### config.mk
export PLATFORM = ihp-sg13g2
export DESIGN_NAME = mux_41_rr_arbiter
export DESIGN_NICKNAME = d
export VERILOG_FILES = /design/src/rtl/mux_41_rr_arbiter.sv
export SDC_FILE = /design/constraint.sdc
export NUM_CORES = 1
export LEC_CHECK = 0
export ABC_AREA = 0
export BUFFER_PORTS_ARGS = -buffer_cell sg13g2_buf_4
export CAP_MARGIN = 20
export CORE_MARGIN = 20
export CORE_UTILIZATION = 42
export CTS_BUF_LIST = sg13g2_buf_8
export CTS_CLUSTER_SIZE = 6
export DETAILED_ROUTE_END_ITERATION = 10
export PLACE_DENSITY_LB_ADDON = 0.3
export SETUP_SLACK_MARGIN = 0.5
export SYNTH_ARGS = -nofsm -noshare
export SYNTH_HDL_FRONTEND = slang
export SYNTH_SLANG_ARGS = --single-unit
### constraint.sdc
create_clock -name clk -period 0.9 [get_ports clk]
set_clock_uncertainty 0.1 [all_clocks]
set_input_delay 0 -clock clk [delete_from_list [all_inputs] [get_ports clk]]
set_output_delay 0 -clock clk [all_outputs]
set_load 0.005 [all_outputs]
### src/rtl/mux_41_rr_arbiter.sv
// Round-robin arbiter and sequencer for the 4:1 mux datapath.
// Holds a grant per packet and forwards beats through one output register.
module mux_41_rr_arbiter #(
  parameter int DW = 8
) (
  input  logic          clk,
  input  logic          rst,
  input  logic [3:0]    in_valid,
  input  logic [3:0]    in_last,
  input  logic [4*DW-1:0] in_data,
  output logic [3:0]    in_ready,
  output logic          out_valid,
  output logic [DW-1:0] out_data,
  output logic          out_last,
  input  logic          out_ready,
  output logic [1:0]    sel,
  output logic          busy
);

  typedef enum logic {
    IDLE  = 1'b0,
    GRANT = 1'b1
  } state_e;

  state_e state_q, state_d;

  logic [1:0]    ptr_q, ptr_d;
  logic [1:0]    sel_q, sel_d;
  logic          ovld_q, ovld_d;
  logic [DW-1:0] odat_q, odat_d;
  logic          olst_q, olst_d;

  logic [3:0]    rot;
  logic [1:0]    off;
  logic          req_any;
  logic [1:0]    winner;
  logic          can_load;
  logic          accept;
  logic [DW-1:0] lane_sel;
  logic          last_sel;

  // Rotate requests so bit0 is the current top-priority requester.
  always_comb begin
    rot     = 4'(({in_valid, in_valid}) >> ptr_q);
    req_any = |in_valid;
    off     = 2'd0;
    if (rot[0]) begin
      off = 2'd0;
    end else if (rot[1]) begin
      off = 2'd1;
    end else if (rot[2]) begin
      off = 2'd2;
    end else if (rot[3]) begin
      off = 2'd3;
    end
    winner = ptr_q + off;
  end

  // Granted lane view and the accept condition.
  always_comb begin
    lane_sel = in_data[sel_q*DW +: DW];
    last_sel = in_last[sel_q];
    can_load = !ovld_q || out_ready;
    accept   = (state_q == GRANT) &&
               in_valid[sel_q] && can_load;
  end

  // State register; reset aborts any packet in flight.
  always_ff @(posedge clk or posedge rst) begin
    if (rst) begin
      state_q <= IDLE;
    end else begin
      state_q <= state_d;
    end
  end

  // Next state: arbitrate in IDLE, leave GRANT on the last beat.
  always_comb begin
    state_d = state_q;
    unique case (state_q)
      IDLE: begin
        if (req_any) begin
          state_d = GRANT;
        end
      end
      GRANT: begin
        if (accept && last_sel) begin
          state_d = IDLE;
        end
      end
      default: state_d = IDLE;
    endcase
  end

  // FSM outputs: only the granted lane may see ready.
  always_comb begin
    in_ready = 4'b0000;
    busy     = (state_q == GRANT);
    if (state_q == GRANT) begin
      in_ready[sel_q] = can_load;
    end
  end

  // Grant, priority pointer and output register next values.
  always_comb begin
    sel_d  = sel_q;
    ptr_d  = ptr_q;
    ovld_d = ovld_q;
    odat_d = odat_q;
    olst_d = olst_q;
    if (state_q == IDLE && req_any) begin
      sel_d = winner;
    end
    if (accept && last_sel) begin
      ptr_d = sel_q + 2'd1;
    end
    if (accept) begin
      ovld_d = 1'b1;
      odat_d = lane_sel;
      olst_d = last_sel;
    end else if (ovld_q && out_ready) begin
      ovld_d = 1'b0;
    end
  end

  // Datapath registers; a held beat is dropped on reset.
  always_ff @(posedge clk or posedge rst) begin
    if (rst) begin
      ptr_q  <= 2'd0;
      sel_q  <= 2'd0;
      ovld_q <= 1'b0;
      odat_q <= '0;
      olst_q <= 1'b0;
    end else begin
      ptr_q  <= ptr_d;
      sel_q  <= sel_d;
      ovld_q <= ovld_d;
      odat_q <= odat_d;
      olst_q <= olst_d;
    end
  end

  assign out_valid = ovld_q;
  assign out_data  = odat_q;
  assign out_last  = olst_q;
  assign sel       = sel_q;

endmodule

### Yosys cells after proc, flatten, opt, wreduce, memory -nomap -nowiden

Cells that the tools add are included.

| storage, ports and cells | value |
|---|---|
| flip-flop bits (word level) | 15 |
| bits of input ports | 43 |
| logic and storage cells | 40 |

| cells by class | value |
|---|---|
| add/sub/neg operators | 2 |
| magnitude comparators | 2 |
| shift operators | 2 |
| mux-type cells | 16 |
| bitwise gates (word level) | 2 |
| reductions and logical operators | 10 |

Operators by type and width:

| operator | count |
|---|---|
| 32-bit by 6-bit indexed part select with 8-bit output | 1 |
| 2-bit two-way mux | 4 |
| 8-bit by 2-bit >> shifter with 4-bit output | 1 |
| 1-bit two-way mux | 7 |
| 1-bit logical AND | 6 |
| 4-bit AND | 1 |
| 1-bit binary-select mux with 2-bit select | 2 |
| 4-bit two-way mux | 1 |
| 4-bit OR reduction | 1 |
| 2-bit by 3-bit less-than comparator with 1-bit output (second input constant) | 1 |
| 2-bit by 1-bit adder with 2-bit output (second input constant) | 1 |
| 2-bit adder | 1 |
| 1-bit demux with 2-bit select | 1 |
| 2-bit by 1-bit greater-or-equal comparator with 1-bit output (second input constant) | 1 |
| 1-bit one-hot mux with 2 select lines | 1 |
| 2-bit nonzero test | 1 |
| 1-bit logical NOT | 1 |
| 1-bit logical OR | 1 |
| 1-bit inverter | 1 |

### Logic depth before layout (Yosys ltp)

Gate-level depths: netlist (run 1).

| logic depth | value |
|---|---|
| word-level depth | 7 |
| mapped depth | 6 |
| gate-level depth less buffers | 5 |

### Least setup slack after synthesis (run 1)

Ideal clock, no wire load.

| timing path | value |
|---|---|
| kind | register to register |
| from | reg sel_q[0], in the netlist sel[0] |
| to | reg odat_q[0], in the netlist out_data[0] |
| setup time | 0.122 ns |
| arrival | 0.835 ns |
| slack | -0.157 ns |
| cell stages (with the launch flop) | 6 |
| path buffers | 2 |
| period minus slack after synthesis | 1.057 ns |
| cells stage by stage | dfrbpq_1 buf_8 mux4_1 nand3_1 buf_4 mux2_1 |

| on the way | value |
|---|---|
| word-level cells in the longest chain between the ends | 4 |
| elaborated cells on any way between the ends | 5 |
| those cells by class | 1 x shift; 2 x mux; 2 x reduce/logical |

RTL lines:

| item | line | text |
|---|---|---|
| start, declared | 28 | `logic [1:0] sel_q, sel_d;` |
| start signal, assigned | 136 | `sel_q <= sel_d;` |
| parallel branches: the longest is 4 deep, another holds 32-bit by 6-bit indexed part select with 8-bit output | -- |  |
| end signal, assigned | 138 | `odat_q <= odat_d;` |
| end, declared | 30 | `logic [DW-1:0] odat_q, odat_d;` |

Several ways; the timed one is not identified. The select of a mux whose other input is x is not followed.
A chain may end at the register's enable or synchronous reset.

### Final worst setup path (run 1)

| timing path | value |
|---|---|
| from | reg sel_q[0], in the netlist sel[0] |
| to | reg state_q, in the netlist busy |

| on the way | value |
|---|---|
| word-level cells in the longest chain between the ends | 7 |
| elaborated cells on any way between the ends | 9 |
| those cells by class | 6 x mux; 3 x reduce/logical |

RTL lines:

| item | line | text |
|---|---|---|
| 1-bit binary-select mux with 2-bit select | 65 | `in_valid[sel_q] && can_load;` |
| 1-bit two-way mux (implied by the code) | 65 |  |
| 1-bit logical AND | 64 | `accept = (state_q == GRANT) &&` |
| 1-bit logical AND | 65 |  |
| 1-bit logical AND * | 87 | `if (accept && last_sel) begin` |
| 1-bit two-way mux * | 87 |  |
| 1-bit one-hot mux with 2 select lines * | 80 | `unique case (state_q)` |
| named net state_d | 25 | `state_e state_q, state_d;` |
| end signal, assigned | 73 | `state_q <= state_d;` |
| end, declared | 25 |  |

The timed path passes the listed nets; every way through them passes the cells marked *. The select of a mux whose other input is x is not followed.

==> flow_summary.json, run 1 <==
{
  "synth_top_area_share_pct": 43.4,
  "cp.required_ns": 0.82,
  "io-pin-count": 60,
  "cts_tree": "done",
  "fillCellCount": 118,
  "setup_viol": 16,
  "maxCapViolCount": 0,
  "max_freq_ghz": 0.939,
  "die_y_um": 103,
  "num_rows": 16,
  "synthTopCellsByCount": "15 x dfrbpq_1, 10 x mux4_1, 9 x mux2_1",
  "synthesis.instances": 79,
  "instances_no_fill": 164,
  "rsz0062_at_grt": "true",
  "yosysMostFrequentCell": "dfrbpq_1",
  "worstReg2RegStart": "sel[0]",
  "hold_depth": 3,
  "yosys_warnings": 1,
  "grt_max_degree": 9,
  "path_max_fanout": 6,
  "die_area_sq_um": 10700,
  "timing.rr.end": "busy",
  "start_util_pct": 44.5,
  "die_width_um": 103,
  "post-route-period-util_pct": 118,
  "stdcell_area_sq_um": 3140,
  "design.core.area_sq_um": 3800,
  "via_count": 970,
  "status": "finished with violations",
  "wl_per_cell_um": 34.3,
  "cts.htree.levels": 2,
  "dp_hpwl_um": 4130,
  "yosys_register_bits": 15,
  "ys.flop_type": "dfrbpq_1",
  "drc": 0,
  "yosysUniqueCellTypes": 23,
  "timing_hold_violations_final": 0,
  "crit_chain": "mux4_1 > nand3_1 > nand2b_2 > a21o_1",
  "ant_nets": 0,
  "violations": "setup timing",
  "hp-class": "in -> reg",
  "fin_nets": 207,
  "globalplace.congestion": 0.565,
  "drt-initial-drc-count": 69,
  "whs_endpoint": "sel[1]",
  "grt_pass1_vias": 992,
  "syn_nets": 122,
  "critPathMaxStageDelay_ns": 0.20,
  "arrival_ns": 0.99,
  "finalPower_mw": 4.93,
  "drv_fanout": 0,
  "timing.critical_path.to_type": "flip-flop",
  "r2r_setup_slack_ns": -0.16,
  "max_slew_margin_pct": 92.4,
  "grtUsageTotal_pct": 7.26,
  "min_from": "in_valid[1]",
  "cts-root-buf": "buf_8",
  "antenna_found_initial": 0,
  "timing.final.ws_setup_ns": -0.165,
  "worst-path-buf-inv": 0,
  "ir_drop_mv": 33.9,
  "yosys.area.top_type": "dfrbpq_1",
  "ys_seq_area_share_pct": 43.4,
  "drv_slew": 0,
  "startpoint_type": "flip-flop",
  "syn2layout_area_growth_pct": 85.6,
  "path_depth": 4,
  "dr.pass1.iters": 4,
  "io_buffers": 59,
  "n_antenna_cell": 0,
  "syn-cell-area_sq_um": 1690,
  "worst_pin_slew_ns": 0.190,
  "cts_made_buffers": 5,
  "cts_sinks": 15,
  "cpMaxStageDelayCell": "mux4_1",
  "p_leak_nw": 85.3,
  "drive_gt1_share_pct": 65.2,
  "dp_cells": 148,
  "whs_ns": 0.00676,
  "synth_area_per_cell_sq_um": 21.4,
  "power_density_nw_per_um2": 1570,
  "cpLargestDelayFamily": "simple AND/OR/NAND/NOR gates",
  "wl_um": 5620,
  "clk_path_buf_depth": 2,
  "clk_pin_slew_ns": 0.02,
  "grt.overflow.total": 0,
  "clk_latency_ns": 0.14,
  "drt-vias-per-instance": 5.91,
  "fin_crit_ns": 1.06,
  "placed_area_sq_um": 2660,
  "synth_area_leaders": "dfrbpq_1 43%, mux4_1 23%, mux2_1 9.6%, nand2_1 3.0%, nor3_1 2.7%",
  "grt_pass1_wl_um": 8020,
  "rr_worst_depth": 4,
  "crit_type": "reg -> reg",
  "n_tap_cell": 0
}
==> per-layer routing <==
layer   vias up  wire (um)  track usage, %
Metal1      484          -               -
Metal2      463       3450            21.1
Metal3       23       2050            9.46
Metal4        0        118          0.0916
Metal5        -          0               0
==> what timing repair did <==
item,CTS,global route
resized for setup,35,15
setup buffers,6,3
endpoints found under the hold margin,1,0
setup endpoints to repair,40,32
cloned,0,0
pin swaps,6,4
==> placed cells by master (no fill, tap or decap), drive strengths merged <==
cell    synthesis  layout
mux2            9       9
dfrbpq         15      15
nand2b          4       4
nor2            4       4
nor3            5       5
o21ai           5       5
nand3           1       1
nor4            1       1
a21o            1       1
buf             5      88
mux4           10      10
xnor2           1       1
and2            1       1
nand2           7       7
nor2b           2       2
a21oi           2       2
nand3b          1       1
inv             4       6
a22oi           1       1
==> worst reg2reg max path, stage by stage (launching register included) <==
cell and delay, ns:
dfrbpq_2 0.19, mux4_1 0.21, nand3_1 0.13, nand2b_2 0.19, a21o_1 0.14
==> cells by family after synthesis <==
group	Yosys count	share of synthesized area (%)
xor+xnor	1	0.857
compound gates	9	5.14
simple gates	26	13.4
flops	15	43.4
buf+inv	9	5.04
mux	19	32.2
==> area by class of cell <==
class,count,area [sq um],area share [%]
repair buffers,83,1300,41.4
multi-input cells,55,929,29.6
flip-flops and latches,15,760,24.2
clock buffers,5,118,3.75
inverters,4,23.6,0.751
clock inverters,2,10.9,0.346
==> worst max path at each step <==
stage | slack [ns] | to | start
global route | -0.20 | ptr_q[1] | sel[0]
CTS | -0.12 | ptr_q[0] | sel[0]
global placement | -0.12 | out_data[4] | sel[0]
finish | -0.16 | busy | sel[0]
detailed placement | -0.15 | out_data[6] | sel[0]
floorplan | -0.14 | out_data[0] | sel[0]
==> power breakdown <==
group	internal, mW	switching, mW
Clock	0.415	0.208
Sequential	1.44	0.214
Combinational	1.81	0.845
Total	3.66	1.27
==> metrics by stage <==
step                worst slack (ns)  setup TNS (ns)  util (%)
global placement              -0.116           -1.11      69.9
global route                  -0.196           -2.40      82.6
finish                        -0.165           -1.84      82.6
detailed placement            -0.150           -1.59      69.9
CTS                           -0.117           -1.32      79.6
floorplan                     -0.139           -1.54         -
==> registers in the layout (all words and copies together) (netlist names) <==
name and cells:
ptr_q 2, out_data 8, out_valid 1, sel 2
out_last 1, busy 1
(Power assumes the default switching activity.)
==> run 2, diff against run 1 <==
CORE_UTILIZATION = 30   (was 42)
==> flow_summary.json, run 2 (synthesized netlist as in run 1, its figures left out) <==
{
  "violations": "hold timing, setup timing",
  "crit_chain": "mux4_1 > nand3_1 > buf_2 > buf_8 > mux2_1",
  "clkPwrFrac_pct": 12.8,
  "die_width_um": 115,
  "crit_type": "reg -> reg",
  "drc": 0,
  "cts_tree": "done",
  "layout_common_cells": "49 x buf_4, 24 x buf_8, 15 x dfrbpq_2",
  "io-pin-count": 60,
  "power_switching_mw": 1.18,
  "grt_busiest_layer": "Metal2",
  "max_freq_ghz": 0.980,
  "hp-class": "in -> async",
  "setup_viol": 14,
  "routed-wl-metal3_um": 2210,
  "dr.pass1.iters": 4,
  "stdcell_area_sq_um": 3120,
  "timing.final.ws_setup_ns": -0.120,
  "max_slew_margin_pct": 93.3,
  "preCtsSetupSlack_ns": -0.146,
  "cts-root-buf": "buf_8",
  "ant_nets": 0,
  "syn2layout_area_growth_pct": 84.2,
  "metal4_length_um": 18,
  "whs_ns": -0.0149,
  "power_density_nw_per_um2": 1550,
  "worst_pin_slew_ns": 0.167,
  "cts_sinks": 15,
  "drv_slew": 0,
  "finalPower_mw": 4.83,
  "ir_drop_mv": 9.90,
  "power.share.combinational_pct": 53.2,
  "swShare_pct": 24.4,
  "drv_fanout": 0,
  "antenna_found_initial": 0,
  "grt.metal3_usage_pct": 8.06,
  "wl_metal2_um": 2790,
  "fin_nets": 206,
  "largest_reg_flops": 8,
  "rsz0062_at_grt": "true",
  "cp.required_ns": 0.82,
  "clk_pin_slew_ns": 0.02,
  "grt.overflow.total": 0,
  "critPathMaxStageDelay_ns": 0.22,
  "io_buffers": 59,
  "clk_path_buf_depth": 2,
  "grt_pass1_wl_um": 7390,
  "num_rows": 19,
  "die_area_sq_um": 13300,
  "intPower_mw": 3.65,
  "startpoint_type": "flip-flop",
  "arrival_ns": 0.94,
  "n_tap_cell": 0,
  "via_count": 904,
  "cts_made_buffers": 5,
  "finalSetupTns_ns": -1.36,
  "timing.critical_path.to_type": "flip-flop",
  "start_util_pct": 31.5,
  "cpMaxStageDelayCell": "mux4_1",
  "dp_cells": 149,
  "dp_hpwl_um": 4080,
  "cts.htree.levels": 2,
  "grt_pass1_vias": 1024,
  "grtUsageTotal_pct": 5.35,
  "wl_per_cell_um": 30.6,
  "p_seq_share_pct": 34.0,
  "grt_max_degree": 9,
  "post-route-util_pct": 58.0,
  "path_max_fanout": 8,
  "drt-vias-per-instance": 5.51,
  "die_y_um": 115,
  "post-route-period-util_pct": 113,
  "globalplace.congestion": 0.541,
  "fillCellCount": 285,
  "grt_util_metal2_pct": 14.0,
  "drive_gt1_share_pct": 65.9,
  "n_antenna_cell": 0,
  "layout_commonest_cell": "buf_4",
  "p_leak_nw": 176,
  "drt-initial-drc-count": 45,
  "fin_crit_ns": 1.02,
  "wl_um": 5020,
  "status": "finished with violations",
  "timing_hold_violations_final": 4,
  "instances_no_fill": 164,
  "placed_area_sq_um": 2650,
  "maxCapViolCount": 0,
  "clk_latency_ns": 0.14,
  "design.core.area_sq_um": 5380,
  "use_metal4_pct": 0.0372
}
run 2: changes by cell type in the layout (fill, tap and decap cells not counted):
cell,delta
buf_2,+3
buf_1,-2
nand2_1,+2
nand2_2,-2
buf_4,-1
buf_8,-1
dfrbpq_1,-1
dfrbpq_2,+1
inv_2,+1
run 2: power by group through the flow:
stage / clock [mW] / combinational, mW / sequential [mW]
after CTS: 0.632 / 2.50 / 1.62
after global routing: 0.665 / 2.71 / 1.67
after detailed placement: 0 / 1.96 / 1.56
after floorplan: 0 / 1.28 / 1.52
after global placement: 0 / 1.93 / 1.55
final: 0.619 / 2.57 / 1.64
run 2: what timing repair did:
item,in CTS,in global routing
gates resized for setup,41,8
endpoints found under the setup margin,39,32
pin swaps,7,5
setup buffers,6,1
hold endpoints to repair,3,3
run 2: area by class of cell:
class | instances | area (sq um) | area share (%)
repair buffers | 82 | 1280 | 40.9
multi-input cells | 55 | 922 | 29.6
flip-flops and latches | 15 | 762 | 24.4
clock buffers | 5 | 118 | 3.78
inverters | 4 | 25.4 | 0.814
clock inverters | 3 | 16.3 | 0.524
run 2: path summary, 6_finish.rpt:
kind                                    end  cells past startpoint   startpoint  slack (ns)
worst max-delay path            out_data[5]                      5       sel[0]       -0.12
max in group asynchronous            sel[0]                      3          rst        0.53
worst min register to register     out_last                      2     out_last        0.21
min in group clk                     sel[1]                      3  in_valid[1]           0
worst max register to register  out_data[5]                      5       sel[0]       -0.12
worst min-delay path            out_data[3]                      2          rst       -0.01
run 2: per-layer routing:
metal | up-vias | share of wire, %
Metal4 | 0 | 0.36
Metal2 | 417 | 55
Metal5 | - | 0
Metal1 | 481 | -
Metal3 | 6 | 44
run 2: critical path: cells and delay by family (launching register included):
kind / cells / cell delay (ns)
simple gates: 1 / 0.05
mux: 2 / 0.38
buf+inv: 2 / 0.18
flops: 1 / 0.19
==> run 3, diff against run 2 <==
CORE_ASPECT_RATIO = 0.7   (was unset)
clock period = 1.3 ns   (was 0.9 ns; I/O delays follow)
==> flow_summary.json, run 3 (synthesized netlist as in run 1, its figures left out) <==
{
  "worstReg2RegStart": "sel[0]",
  "critPathMaxStageDelay_ns": 0.19,
  "cts-root-buf": "buf_8",
  "layout_common_cells": "60 x buf_4, 11 x dfrbpq_1, 10 x mux4_1, 10 x buf_1",
  "clk_latency_ns": 0.14,
  "worst_pin_slew_ns": 0.188,
  "finalSetupTns_ns": 0,
  "cpMaxStageDelayCell": "dfrbpq_2",
  "timing.critical_path.to_type": "primary output",
  "clk_path_buf_depth": 2,
  "timing.rr.end": "busy",
  "drc": 0,
  "die_area_sq_um": 13300,
  "startpoint_type": "flip-flop",
  "drv_fanout": 0,
  "io_buffers": 59,
  "path_max_fanout": 7,
  "grtUsageTotal_pct": 5.31,
  "timing.final.ws_setup_ns": 0.248,
  "dr.pass1.iters": 4,
  "arrival_ns": 0.95,
  "globalplace.congestion": 0.582,
  "layout_commonest_cell": "buf_4",
  "start_util_pct": 33.4,
  "maxCapViolCount": 0,
  "timing_hold_violations_final": 0,
  "drt-vias-per-instance": 5.66,
  "whs_endpoint": "out_valid",
  "num_rows": 15,
  "worst-path-buf-inv": 6,
  "critPathMostFrequentCell": "buf_8",
  "cts_tree": "done",
  "cts_made_buffers": 5,
  "n_tap_cell": 0,
  "hold_depth": 3,
  "grt.overflow.total": 0,
  "min_from": "out_ready",
  "grt_max_degree": 9,
  "rsz0062_at_grt": "true",
  "max_slew_margin_pct": 92.5,
  "die_width_um": 130,
  "ant_nets": 0,
  "wl_per_cell_um": 31.3,
  "wl_um": 5070,
  "r2r_setup_slack_ns": 0.25,
  "drv_slew": 0,
  "rr_worst_depth": 4,
  "syn2layout_area_growth_pct": 71.7,
  "via_count": 917,
  "fin_nets": 204,
  "antenna_found_initial": 0,
  "n_antenna_cell": 0,
  "largest_reg_flops": 8,
  "status": "finished, final reports clean",
  "grt_pass1_vias": 1039,
  "clk_pin_slew_ns": 0.03,
  "crit_type": "reg -> out",
  "crit_chain": "buf_1 > buf_8 > buf_2 > buf_8 > inv_1 > nor3_2 > buf_4",
  "fin_crit_ns": 1.05,
  "grt_pass1_wl_um": 7600,
  "p_leak_nw": 163,
  "post-route-period-util_pct": 80.9,
  "die_y_um": 103,
  "cp.required_ns": 1.20,
  "cts_sinks": 15,
  "setup_viol": 0,
  "hp-class": "in -> reg",
  "max_freq_ghz": 0.951,
  "cpLargestDelayFamily": "buffers and inverters",
  "stdcell_area_sq_um": 2910,
  "drt-initial-drc-count": 28,
  "design.core.area_sq_um": 5060,
  "preCtsSetupSlack_ns": 0.201,
  "dp_hpwl_um": 4050,
  "io-pin-count": 60,
  "placed_area_sq_um": 2550,
  "drive_gt1_share_pct": 52.5,
  "ir_drop_mv": 13.8,
  "power_density_nw_per_um2": 1040,
  "cts.htree.levels": 2
}
==> run 3: changes by cell type in the layout (fill, tap and decap cells not counted), sizes merged <==
| cell | change |
|---|---|
| dlygate4sd3 | +1 |
| buf | -3 |
==> run 3: final cells by class <==
type,instances,area [sq um]
clock inverters,3,16.3
flip-flops and latches,15,742
inverters,4,21.8
clock buffers,5,118
fillers,273,2160
repair buffers,80,1100
multi-input cells,55,909
==> run 3: routing by layer <==
metal,wire length [um],GRT usage [%],vias up
Metal5,0,0,-
Metal2,2660,12.6,422
Metal1,-,-,479
Metal4,120,0.530,0
Metal3,2290,8.69,16
==> run 3: power breakdown <==
| part | internal (mW) | total (mW) | switching (mW) |
|---|---|---|---|
| clock | 0.289 | 0.427 | 0.138 |
| sequential | 0.966 | 1.08 | 0.110 |
| combinational | 0.989 | 1.52 | 0.530 |
| total | 2.24 | 3.02 | 0.777 |
==> run 3: worst max path at each step <==
| stage | from | to | slack (ns) | cells after the start |
|---|---|---|---|---|
| after floorplan | sel[0] | out_data[0] | 0.26 | 5 |
| after global placement | sel[0] | out_data[6] | 0.22 | 3 |
| after detailed placement | sel[0] | out_data[6] | 0.20 | 3 |
| after CTS | sel[0] | busy | 0.24 | 4 |
| after global routing | sel[0] | ptr_q[1] | 0.17 | 5 |
| final | sel[0] | in_ready[1] | 0.25 | 7 |
==> run 3: timing repair <==
| item | in CTS | in global routing |
|---|---|---|
| pin swaps | 1 | 1 |
| gates resized for setup | 20 | 5 |
| setup buffers | 10 | 1 |
| endpoints found under the setup margin | 21 | 21 |
| hold endpoints to repair | 2 | 0 |
| hold buffers | 1 | 0 |
==> run 3: through the flow <==
stage               util [%]  hold WS (ns)  std cells  power [mW]
finish                  57.4       0.00802        162        3.02
detailed placement      50.5         0.128        142        2.35
global route            57.4        0.0296        162        3.17
floorplan                  -        0.0352         79        1.86
global placement        50.5         0.142        142        2.31
CTS                     56.7    -0.0000928        161        2.97
==> run 3: worst reg2reg max path: cells and delay by family, from the launching register on <==
kind,cells,stage delay [ns]
multiplexers,1,0.19
flip-flops,1,0.19
AND/OR/NAND/NOR,2,0.33
AO/OA/AOI/OAI,1,0.13
